### src/rtl/plc_pkg.sv
// Shared plant/PLC definitions: pump state encoding and level widths.
package plc_pkg;

  localparam int unsigned LVL_W   = 8;
  localparam int unsigned LVL_MAX = 255;
  localparam int unsigned NET_W   = 11;

  typedef enum logic [1:0] {
    PUMP_OFF      = 2'd0,
    PUMP_STARTING = 2'd1,
    PUMP_RUN      = 2'd2,
    PUMP_STOPPING = 2'd3
  } pump_state_e;

endpackage

### src/rtl/pump_actuator.sv
// One pump actuator: start/stop delay FSM advanced on plant ticks, with a registered flow contribution.
module pump_actuator
  import plc_pkg::*;
#(
  parameter int unsigned START_DLY = 5,
  parameter int unsigned STOP_DLY  = 3,
  parameter int unsigned FLOW      = 4
) (
  input  logic             clk,
  input  logic             rst_n,
  input  logic             tick_i,
  input  logic             cmd_i,
  output logic             run_o,
  output logic [LVL_W-1:0] flow_o
);

  localparam int unsigned DLY_MAX = (START_DLY > STOP_DLY) ? START_DLY : STOP_DLY;
  localparam int unsigned TMR_W   = (DLY_MAX > 1) ? $clog2(DLY_MAX) : 1;
  localparam logic [LVL_W-1:0] FLOW_RUN  = LVL_W'(FLOW);
  localparam logic [LVL_W-1:0] FLOW_STOP = LVL_W'(FLOW >> 1);

  pump_state_e      state_q, state_d;
  logic [TMR_W-1:0] tmr_q, tmr_d;
  logic             run_q, run_d;
  logic [LVL_W-1:0] flow_q, flow_d;

  always_ff @(posedge clk or negedge rst_n) begin
    if (!rst_n) begin
      state_q <= PUMP_OFF;
      tmr_q   <= '0;
      run_q   <= 1'b0;
      flow_q  <= '0;
    end else begin
      state_q <= state_d;
      tmr_q   <= tmr_d;
      run_q   <= run_d;
      flow_q  <= flow_d;
    end
  end

  // Next state; run/flow follow the state that will hold after this cycle.
  always_comb begin
    state_d = state_q;
    tmr_d   = tmr_q;
    run_d   = 1'b0;
    flow_d  = '0;
    if (tick_i) begin
      unique case (state_q)
        PUMP_OFF: begin
          if (cmd_i) begin
            state_d = PUMP_STARTING;
            tmr_d   = TMR_W'(START_DLY - 1);
          end
        end
        PUMP_STARTING: begin
          if (!cmd_i)              state_d = PUMP_OFF;
          else if (tmr_q == '0)    state_d = PUMP_RUN;
          else                     tmr_d   = tmr_q - TMR_W'(1);
        end
        PUMP_RUN: begin
          if (!cmd_i) begin
            state_d = PUMP_STOPPING;
            tmr_d   = TMR_W'(STOP_DLY - 1);
          end
        end
        PUMP_STOPPING: begin
          if (tmr_q == '0) state_d = PUMP_OFF;
          else             tmr_d   = tmr_q - TMR_W'(1);
        end
        default: state_d = PUMP_OFF;
      endcase
    end
    unique case (state_d)
      PUMP_RUN:      flow_d = FLOW_RUN;
      PUMP_STOPPING: flow_d = FLOW_STOP;
      default:       flow_d = '0;
    endcase
    run_d = (state_d == PUMP_RUN);
  end

  assign run_o  = run_q;
  assign flow_o = flow_q;

endmodule

### config.mk
export PLATFORM = ihp-sg13g2
export DESIGN_NAME = pump_actuator
export DESIGN_NICKNAME = d
export VERILOG_FILES = /design/src/rtl/plc_pkg.sv /design/src/rtl/pump_actuator.sv
export SDC_FILE = /design/constraint.sdc
export NUM_CORES = 1
export LEC_CHECK = 0
export ABC_CLOCK_PERIOD_IN_PS = 1000
export BUFFER_PORTS_ARGS = -buffer_cell sg13g2_buf_2
export CAP_MARGIN = 10
export CORE_AREA = 20 20 83 86
export DETAILED_ROUTE_END_ITERATION = 7
export DIE_AREA = 0 0 103 106
export GPL_TIMING_DRIVEN = 0
export PLACE_DENSITY_LB_ADDON = 0.12
export SYNTH_ARGS = -nofsm -noshare
export SYNTH_HDL_FRONTEND = slang
export SYNTH_SLANG_ARGS = --single-unit
### constraint.sdc
create_clock -name clk -period 1 [get_ports clk]
set_clock_uncertainty 0.05 [all_clocks]
set_input_delay 0 -clock clk [delete_from_list [all_inputs] [get_ports clk]]
set_output_delay 0 -clock clk [all_outputs]
set_load 0.005 [all_outputs]
==> impl_metrics.csv, run 1 <==
group,metric,value,unit
clocking,clk_pin_slew,0.05,ns
clocking,clock_path_buffers,2,
power,pwr-share-clk,0.130,
cells_and_area,antenna-diode-count,0,
clocking,cts_hold_buffers,0,
power,sw_frac_of_total,0.258,
routing,drc,0,
setup_path,cp.arrival,0.88,ns
routing,vias_per_cell,5.15,
clocking,cts-root-buf,"buf_2",
routing,wl_per_cell,21.4,µm
synth,yosysSeqAreaShare,0.501,
clocking,tritoncts,"built",
cells_and_area,syn_to_final_growth,19.4,%
clocking,cts_resized,0,
power,irDropWorstVdd,0.952,mV
floorplan,fp.dieH,106,µm
routing,detail-route-antenna-nets,0,
grt,grt_overflow_total,0,
sta,fin_crit_sh,0.897,
power,p_switching,250,µW
placed_design,port_buffers,6,
synth,avgSynthCellArea,15.5,µm²
sta,relSlewSlack,0.936,
cells_and_area,mostFrequentLayoutCells,"buf_2, o21ai_1, buf_1, dfrbpq_1, tielo",
synth,ys_types,17,
worst_hold_path,hold_path_depth,3,
setup_path,crit_fanout,8,
setup_path,reg2reg_to,"tmr_q[1]",
setup_path,crit_path_end_kind,"register",
routing,drt_iter0_drc,7,
synth,synthCells,44,
sta,drv_fanout,0,
setup_path,ff2ff_path_depth,5,
sta,rsz0062_at_grt,"no",
sta,tns,0,ns
cells_and_area,drive_gt1_frac,0.217,
placed_design,dp_cells,56,
cells_and_area,multi_input_area,267,µm²
routing,dr.pass1.iters,3,
clocking,cts.sinks,7,
routing,vias,309,
floorplan,initial_core_util,0.181,
placed_design,gp_congestion,0.537,
floorplan,die_area,0.0109,mm²
grt,grt_pass1_vias,350,
setup_path,cp.required,0.98,ns
run,drv_cap,0,
clocking,clk_latency,0.15,ns
power,leakagePower,0.187,µW
clocking,cts_buffers,3,
worst_hold_path,hold_path_end,"flow_o[2]",
floorplan,taps,0,
grt,grt_use_total,0.0185,
sta,worst_pin_slew,0.160,ns
floorplan,die_x,103,µm
power,p_seq_frac,0.618,
setup_path,cp-start-kind,"register",
power,power.density,1190,mW/mm²
cells_and_area,regArea,343,µm²
power,power_frac_comb,0.252,
cells_and_area,nets,65,
sta,layout_min_cycle_time,0.897,ns
setup_path,r2r_setup_slack,0.10,ns
synth,ys_ff_latch,7,
sta,maxSlewViolCount,0,
clocking,h-tree-depth,1,
floorplan,ios,13,
worst_hold_path,min_path_type,"in -> reg",
grt,grt_max_degree,9,
setup_path,worst-setup-path-type,"reg -> reg",
power,p_int,720,µW
cells_and_area,final_cell_count_no_fill,60,
placed_design,hpwl,976,µm
clocking,cts_setup_buffers,0,
worst_hold_path,hold_start,"cmd_i",
status,status,"completed",
synth,synth_warnings,1,
grt,grt_first_pass_wirelength,2.00,mm
cells_and_area,final_common_cell,"buf_2",
floorplan,coreArea,0.00377,mm²
setup_path,crit_start,"state_q[0]",
setup_path,r2r_start,"state_q[0]",
sta,finalHoldViolCount,0,
synth,syn_area,684,µm²
routing,finalWirelength,1.28,mm
sta,setup_violations,0,
floorplan,num_rows,16,
sta,fmax,1110,MHz
cells_and_area,nFillCells,273,
grt,antenna_found_initial,0,
-- sequential cells by signal, summed over array words and instances, names as in the netlist --
name,cells
state_q,2
tmr_q,3
flow_o,2
-- worst max-delay path by stage --
stage,endpoint,slack (ns)
6_report,tmr_q[1],0.10
2_1_floorplan,tmr_q[0],0.22
3_5_place_dp,tmr_q[0],0.07
3_3_place_gp,tmr_q[1],0.09
4_1_cts,tmr_q[1],0.05
5_1_grt,state_q[1],0.02
-- per-layer routing --
metal / wire length, µm / vias to the layer above / track usage
Metal1: - / 177 / -
Metal2: 571 / 132 / 0.0405
Metal3: 709 / 0 / 0.0342
Metal4: 0 / 0 / 0
Metal5: 0 / - / 0
-- layout make-up --
cell class,instances,area share
multi-input cells,26,0.327
clock buffers,3,0.0333
tie cells,6,0.0533
clock inverters,1,0.00667
inverters,3,0.0200
flip-flops and latches,7,0.420
plain buffers,7,0.0622
repair buffers,7,0.0778
-- synthesized netlist by cell type --
cell type / number / area (µm²)
nor2b_1: 2 / 18.1
buf_1: 7 / 50.8
nand4_1: 2 / 21.8
mux2_2: 1 / 20.0
nand3b_1: 3 / 38.1
nand2_1: 1 / 7.26
a21oi_2: 1 / 14.5
nor2_2: 1 / 10.9
nor2_1: 2 / 14.5
tielo: 1 / 7.26
dfrbpq_1: 7 / 343
a22oi_1: 2 / 21.7
nand3_1: 1 / 9.07
nand2b_1: 2 / 18.1
inv_1: 3 / 16.3
o21ai_1: 7 / 63.5
a21oi_1: 1 / 9.07
-- critical path, stage by stage (launching register included) --
cell and delay, ns:
dfrbpq_1 0.19, buf_2 0.11, nor2b_1 0.12, a21oi_2 0.13
nand4_1 0.08, nand4_1 0.10
-- stage by stage --
stage	util	power [µW]	cell area, µm²	worst slack [ns]	hold WS, ns
6_report	0.216	970	816	0.103	0.0307
5_1_grt	0.216	1020	816	0.0162	0.0378
4_1_cts	0.216	974	815	0.0495	0.0274
3_5_place_dp	0.207	845	782	0.0727	0.173
3_3_place_gp	0.205	847	775	0.0901	0.173
2_1_floorplan	-	758	720	0.218	0.0470
-- cells by family (layout without fill, tap and decap cells) --
family,Yosys count,in the layout,share of synthesized area
simple gates,14,14,0.202
compound gates,11,11,0.159
buf+inv,10,21,0.0982
flops,7,7,0.501
other cells,1,6,0.0106
mux,1,1,0.0292
-- power by group through the flow --
stage / sequential (µW) / combinational, µW / clock [µW]
2_1_floorplan: 599 / 159 / 0
3_3_place_gp: 625 / 222 / 0
3_5_place_dp: 603 / 242 / 0
4_1_cts: 600 / 242 / 132
5_1_grt: 610 / 275 / 140
6_report: 599 / 244 / 127
No activity file was read; power rests on OpenSTA's default activity.
==> run 2: changes to the inputs <==
--- a/config.mk
+++ b/config.mk
@@ -9,6 +9,7 @@
 export BUFFER_PORTS_ARGS = -buffer_cell sg13g2_buf_2
 export CAP_MARGIN = 10
 export CORE_AREA = 20 20 83 86
+export CTS_BUF_LIST = sg13g2_buf_8
 export DETAILED_ROUTE_END_ITERATION = 7
 export DIE_AREA = 0 0 103 106
 export GPL_TIMING_DRIVEN = 0
==> run 2 against run 1 <==
Design area rose by 5.3%. Worst hold slack better by 0.030 ns. Highest routed layer unchanged. Maximum frequency up 0.86%. Die area unchanged.
==> impl_metrics.csv, run 2 (synthesized netlist as in run 1, its figures left out) <==
group,metric,value,unit
cells_and_area,regArea,343,µm²
clocking,cts_buffers,3,
grt,grt_first_pass_wirelength,2.00,mm
routing,vias,312,
setup_path,r2r_setup_slack,0.11,ns
clocking,clk_pin_slew,0.02,ns
power,p_seq_frac,0.523,
clocking,tritoncts,"built",
floorplan,num_rows,16,
power,sw_frac_of_total,0.232,
worst_hold_path,min_path_type,"in -> reg",
routing,route.metal3.wl,712,µm
routing,metal4_length,0,µm
status,status,"completed",
clocking,cts-root-buf,"buf_8",
setup_path,worst-setup-path-type,"reg -> reg",
setup_path,path_cells,"buf_2 > nor2b_1 > a21oi_2 > nand4_1 > nand4_1",
placed_design,port_buffers,6,
sta,worst_pin_slew,0.160,ns
cells_and_area,regMostFlops,"tmr_q",
cells_and_area,multi_input_area,267,µm²
clocking,clock_path_buffers,2,
routing,drt_iter0_drc,9,
floorplan,coreArea,0.00377,mm²
routing,wl_metal2,566,µm
setup_path,crit_fanout,8,
worst_hold_path,hold_start,"cmd_i",
cells_and_area,nFillCells,269,
setup_path,crit_path_end_kind,"register",
grt,grt_pass1_vias,350,
setup_path,cp-start-kind,"register",
routing,finalWirelength,1.28,mm
power,power.density,1340,mW/mm²
routing,drc,0,
routing,wl_per_cell,21.3,µm
floorplan,die_area,0.0109,mm²
clocking,cts.sinks,7,
sta,fin_crit_sh,0.890,
clocking,cts_setup_buffers,0,
cells_and_area,largest_register_ffs,3,
grt,grt_overflow_total,0,
placed_design,gp_congestion,0.537,
sta,layout_min_cycle_time,0.890,ns
floorplan,fp.dieH,106,µm
run,drv_cap,0,
sta,setup_violations,0,
power,power_frac_comb,0.212,
grt,antenna_found_initial,0,
sta,relSlewSlack,0.936,
power,leakagePower,0.186,µW
power,power,1150,µW
clocking,clk_latency,0.12,ns
routing,vias_per_cell,5.20,
floorplan,taps,0,
cells_and_area,nets,65,
setup_path,r2r_start,"state_q[0]",
setup_path,slowest_delay,0.18,ns
cells_and_area,drive_gt1_frac,0.217,
setup_path,slowest_stage,"dfrbpq_1",
routing,top_layer,"Metal3",
grt,grt_max_degree,9,
power,p_switching,266,µW
sta,maxSlewViolCount,0,
floorplan,initial_core_util,0.181,
setup_path,cp.required,0.94,ns
setup_path,reg2reg_to,"tmr_q[1]",
placed_design,hpwl,976,µm
setup_path,path_delay_family,"simple AND/OR/NAND/NOR gates",
grt,grt_use_total,0.0185,
cells_and_area,antenna-diode-count,0,
setup_path,ff2ff_path_depth,5,
sta,finalHoldViolCount,0,
worst_hold_path,hold_path_end,"flow_o[2]",
power,pwr-share-clk,0.265,
setup_path,cpMostUsedCell,"nand4_1",
sta,drv_fanout,0,
sta,tns,0,ns
cells_and_area,mostFrequentLayoutCells,"o21ai_1, buf_1, buf_2, dfrbpq_1, tielo",
clocking,h-tree-depth,1,
setup_path,cp.arrival,0.83,ns
worst_hold_path,hold_path_depth,3,
cells_and_area,syn_to_final_growth,25.7,%
power,irDropWorstVdd,2.11,mV
routing,detail-route-antenna-nets,0,
sta,fmax,1120,MHz
routing,dr.pass1.iters,3,
setup_path,cp.buffers_inverters,1,
floorplan,ios,13,
power,p_int,883,µW
sta,rsz0062_at_grt,"no",
floorplan,die_x,103,µm
run 2: changes by cell type in the layout (fill, tap and decap cells not counted):
cell   previous run  this run
buf_8             0         3
buf_2            10         7
run 2: metal layers:
layer | track usage | up-vias
Metal3 | 0.0342 | 0
Metal1 | - | 178
Metal4 | 0 | 0
Metal2 | 0.0405 | 134
Metal5 | 0 | -
run 2: layout make-up:
| type | instances | area share |
|---|---|---|
| Multi-Input combinational cell | 26 | 0.310 |
| Tie cell | 6 | 0.0506 |
| Inverter | 3 | 0.0190 |
| Buffer | 7 | 0.0591 |
| Timing Repair Buffer | 7 | 0.0738 |
| Clock buffer | 3 | 0.0823 |
| Clock inverter | 1 | 0.00633 |
| Sequential cell | 7 | 0.399 |
run 2: per-stage QoR:
step           std cells  setup slack (ns)  hold WS, ns  utilization  cell area [µm²]
2_1_floorplan         49             0.218       0.0470            -              720
4_1_cts               60            0.0563       0.0588        0.227              858
5_1_grt               60            0.0311       0.0749        0.228              860
3_3_place_gp          55            0.0901        0.173        0.205              775
3_5_place_dp          56            0.0727        0.173        0.207              782
6_report              60             0.110       0.0604        0.228              860
run 2: power groups by stage:
stage	Clock [µW]	Sequential (µW)	Combinational, µW
global placement	0	625	222
finish	304	601	244
global route	318	613	275
detailed placement	0	603	242
floorplan	0	599	159
CTS	312	602	242
run 2: worst max path at each step:
stage	from	endpoint	depth (start not counted)	slack (ns)
after floorplan	state_q[1]	tmr_q[0]	3	0.22
after global placement	state_q[0]	tmr_q[1]	4	0.09
final	state_q[0]	tmr_q[1]	5	0.11
after global routing	tmr_q[0]	state_q[1]	4	0.03
after CTS	state_q[0]	tmr_q[0]	4	0.06
after detailed placement	state_q[0]	tmr_q[0]	4	0.07
run 2: repair_timing:
| item | CTS | global route |
|---|---|---|
| endpoints found under the setup margin | 0 | 4 |
| hold buffers | 0 | 0 |
| resized for setup | 0 | 1 |
run 2: worst reg2reg max path: cells and delay by family, from the launching register on:
kind	cells	stage delay (ns)
and+or+nand+nor	3	0.30
DFF	1	0.18
AOI/OAI and AO/OA	1	0.13
buffers and inverters	1	0.11
==> run 3: changes to the inputs <==
--- a/config.mk
+++ b/config.mk
@@ -14,6 +14,7 @@
 export DIE_AREA = 0 0 103 106
 export GPL_TIMING_DRIVEN = 0
 export PLACE_DENSITY_LB_ADDON = 0.12
+export RECOVER_POWER = 100
 export SYNTH_ARGS = -nofsm -noshare
 export SYNTH_HDL_FRONTEND = slang
 export SYNTH_SLANG_ARGS = --single-unit
==> run 3 against run 2 <==
Critical path depth unchanged. Clock power hardly changed. Sequential cell count unchanged.
==> impl_metrics.csv, run 3 (synthesized netlist as in run 1, its figures left out) <==
group,metric,value,unit
status,status,"completed",
sta,fin_crit_sh,0.890,
floorplan,ios,13,
clocking,h-tree-depth,1,
floorplan,die_x,103,µm
cells_and_area,drive_gt1_frac,0.150,
placed_design,dp_cells,56,
sta,rsz0062_at_grt,"no",
setup_path,cp.arrival,0.83,ns
power,p_int,875,µW
clocking,cts_hold_buffers,0,
grt,grt_pass1_vias,350,
cells_and_area,mostFrequentLayoutCells,"buf_1, o21ai_1, dfrbpq_1",
floorplan,num_rows,16,
floorplan,coreArea,0.00377,mm²
power,sw_frac_of_total,0.232,
clocking,cts_buffers,3,
power,p_seq_frac,0.527,
floorplan,initial_core_util,0.181,
clocking,clk_pin_slew,0.02,ns
setup_path,path_delay_family,"simple AND/OR/NAND/NOR gates",
setup_path,slowest_delay,0.18,ns
floorplan,taps,0,
placed_design,port_buffers,6,
power,p_switching,265,µW
sta,fmax,1120,MHz
grt,grt_overflow_total,0,
clocking,clk_latency,0.12,ns
routing,dr.pass1.iters,3,
cells_and_area,antenna-diode-count,0,
setup_path,slowest_stage,"dfrbpq_1",
setup_path,path_cells,"buf_2 > nor2b_1 > a21oi_2 > nand4_1 > nand4_1",
sta,layout_min_cycle_time,0.890,ns
cells_and_area,nets,65,
power,irDropWorstVdd,2.11,mV
grt,antenna_found_initial,0,
grt,grt_max_degree,9,
worst_hold_path,hold_path_depth,3,
clocking,clock_path_buffers,2,
grt,grt_first_pass_wirelength,2.00,mm
clocking,cts_setup_buffers,0,
clocking,cts.sinks,7,
worst_hold_path,min_path_type,"in -> reg",
run,drv_cap,0,
clocking,cts_resized,0,
floorplan,die_area,0.0109,mm²
sta,worst_pin_slew,0.205,ns
routing,vias,310,
sta,tns,0,ns
power,power_frac_comb,0.206,
routing,finalWirelength,1.28,mm
setup_path,crit_fanout,8,
power,leakagePower,0.185,µW
cells_and_area,regMostFlops,"tmr_q",
sta,drv_fanout,0,
clocking,cts-root-buf,"buf_8",
sta,maxSlewViolCount,0,
worst_hold_path,hold_start,"cmd_i",
setup_path,r2r_start,"state_q[0]",
routing,drt_iter0_drc,7,
setup_path,r2r_setup_slack,0.11,ns
sta,relSlewSlack,0.918,
sta,setup_violations,0,
setup_path,crit_path_end_kind,"register",
routing,vias_per_cell,5.17,
clocking,tritoncts,"built",
routing,detail-route-antenna-nets,0,
setup_path,worst-setup-path-type,"reg -> reg",
setup_path,cp-start-kind,"register",
cells_and_area,nFillCells,272,
setup_path,cp.required,0.94,ns
setup_path,cpMostUsedCell,"nand4_1",
floorplan,fp.dieH,106,µm
setup_path,ff2ff_path_depth,5,
placed_design,hpwl,976,µm
routing,drc,0,
setup_path,reg2reg_to,"tmr_q[1]",
cells_and_area,final_common_cell,"buf_1",
sta,finalHoldViolCount,0,
power,power.density,1340,mW/mm²
cells_and_area,largest_register_ffs,3,
cells_and_area,syn_to_final_growth,24.7,%
worst_hold_path,hold_path_end,"flow_o[2]",
grt,grt_use_total,0.0185,
routing,wl_per_cell,21.3,µm
placed_design,gp_congestion,0.537,
power,pwr-share-clk,0.267,
setup_path,cp.buffers_inverters,1,
cells_and_area,final_cell_count_no_fill,60,
-- run 3: changes by cell type in the layout (fill, tap and decap cells not counted) --
cell,change
buf_1,+4
buf_2,-4
-- run 3: worst max path at each step --
stage                    start    endpoint  slack, ns  cells past startpoint
floorplan           state_q[1]    tmr_q[0]       0.22                      3
global placement    state_q[0]    tmr_q[1]       0.09                      4
detailed placement  state_q[0]    tmr_q[0]       0.07                      4
CTS                 state_q[0]    tmr_q[0]       0.06                      4
global route          tmr_q[0]  state_q[1]       0.03                      4
finish              state_q[0]    tmr_q[1]       0.11                      5
-- run 3: layout make-up --
type                            count  area (µm²)  share of cell area
Multi-Input combinational cell     26         267               0.313
Inverter                            3        16.3              0.0191
Timing Repair Buffer                7        56.2              0.0660
Buffer                              7        50.8              0.0596
Clock inverter                      1        5.44             0.00638
Clock buffer                        3        70.8              0.0830
Sequential cell                     7         343               0.402
Tie cell                            6        43.5              0.0511
-- run 3: worst min-delay path, cell delays in order --
cell and delay, ns:
buf_2 0.07, nand3b_1 0.06, o21ai_1 0.06
-- run 3: stage by stage --
step,instance area (µm²),setup slack [ns],power [µW],utilization,hold slack (ns)
6_report,853,0.110,1140,0.226,0.0604
5_1_grt,853,0.0311,1200,0.226,0.0749
4_1_cts,858,0.0563,1160,0.227,0.0588
3_5_place_dp,782,0.0727,845,0.207,0.173
3_3_place_gp,775,0.0901,847,0.205,0.173
2_1_floorplan,720,0.218,758,-,0.0470
-- run 3: power groups by stage --
| stage | registers [µW] | logic, µW | clock network (µW) |
|---|---|---|---|
| after floorplan | 599 | 159 | 0 |
| after global placement | 625 | 222 | 0 |
| after detailed placement | 603 | 242 | 0 |
| after CTS | 602 | 242 | 312 |
| after global routing | 613 | 267 | 318 |
| final | 601 | 235 | 304 |
-- run 3: routing by layer --
metal	global-route usage	wire length (µm)	vias to the layer above
Metal1	-	-	178
Metal2	0.0405	568	132
Metal3	0.0342	710	0
Metal4	0	0	0
Metal5	0	0	-
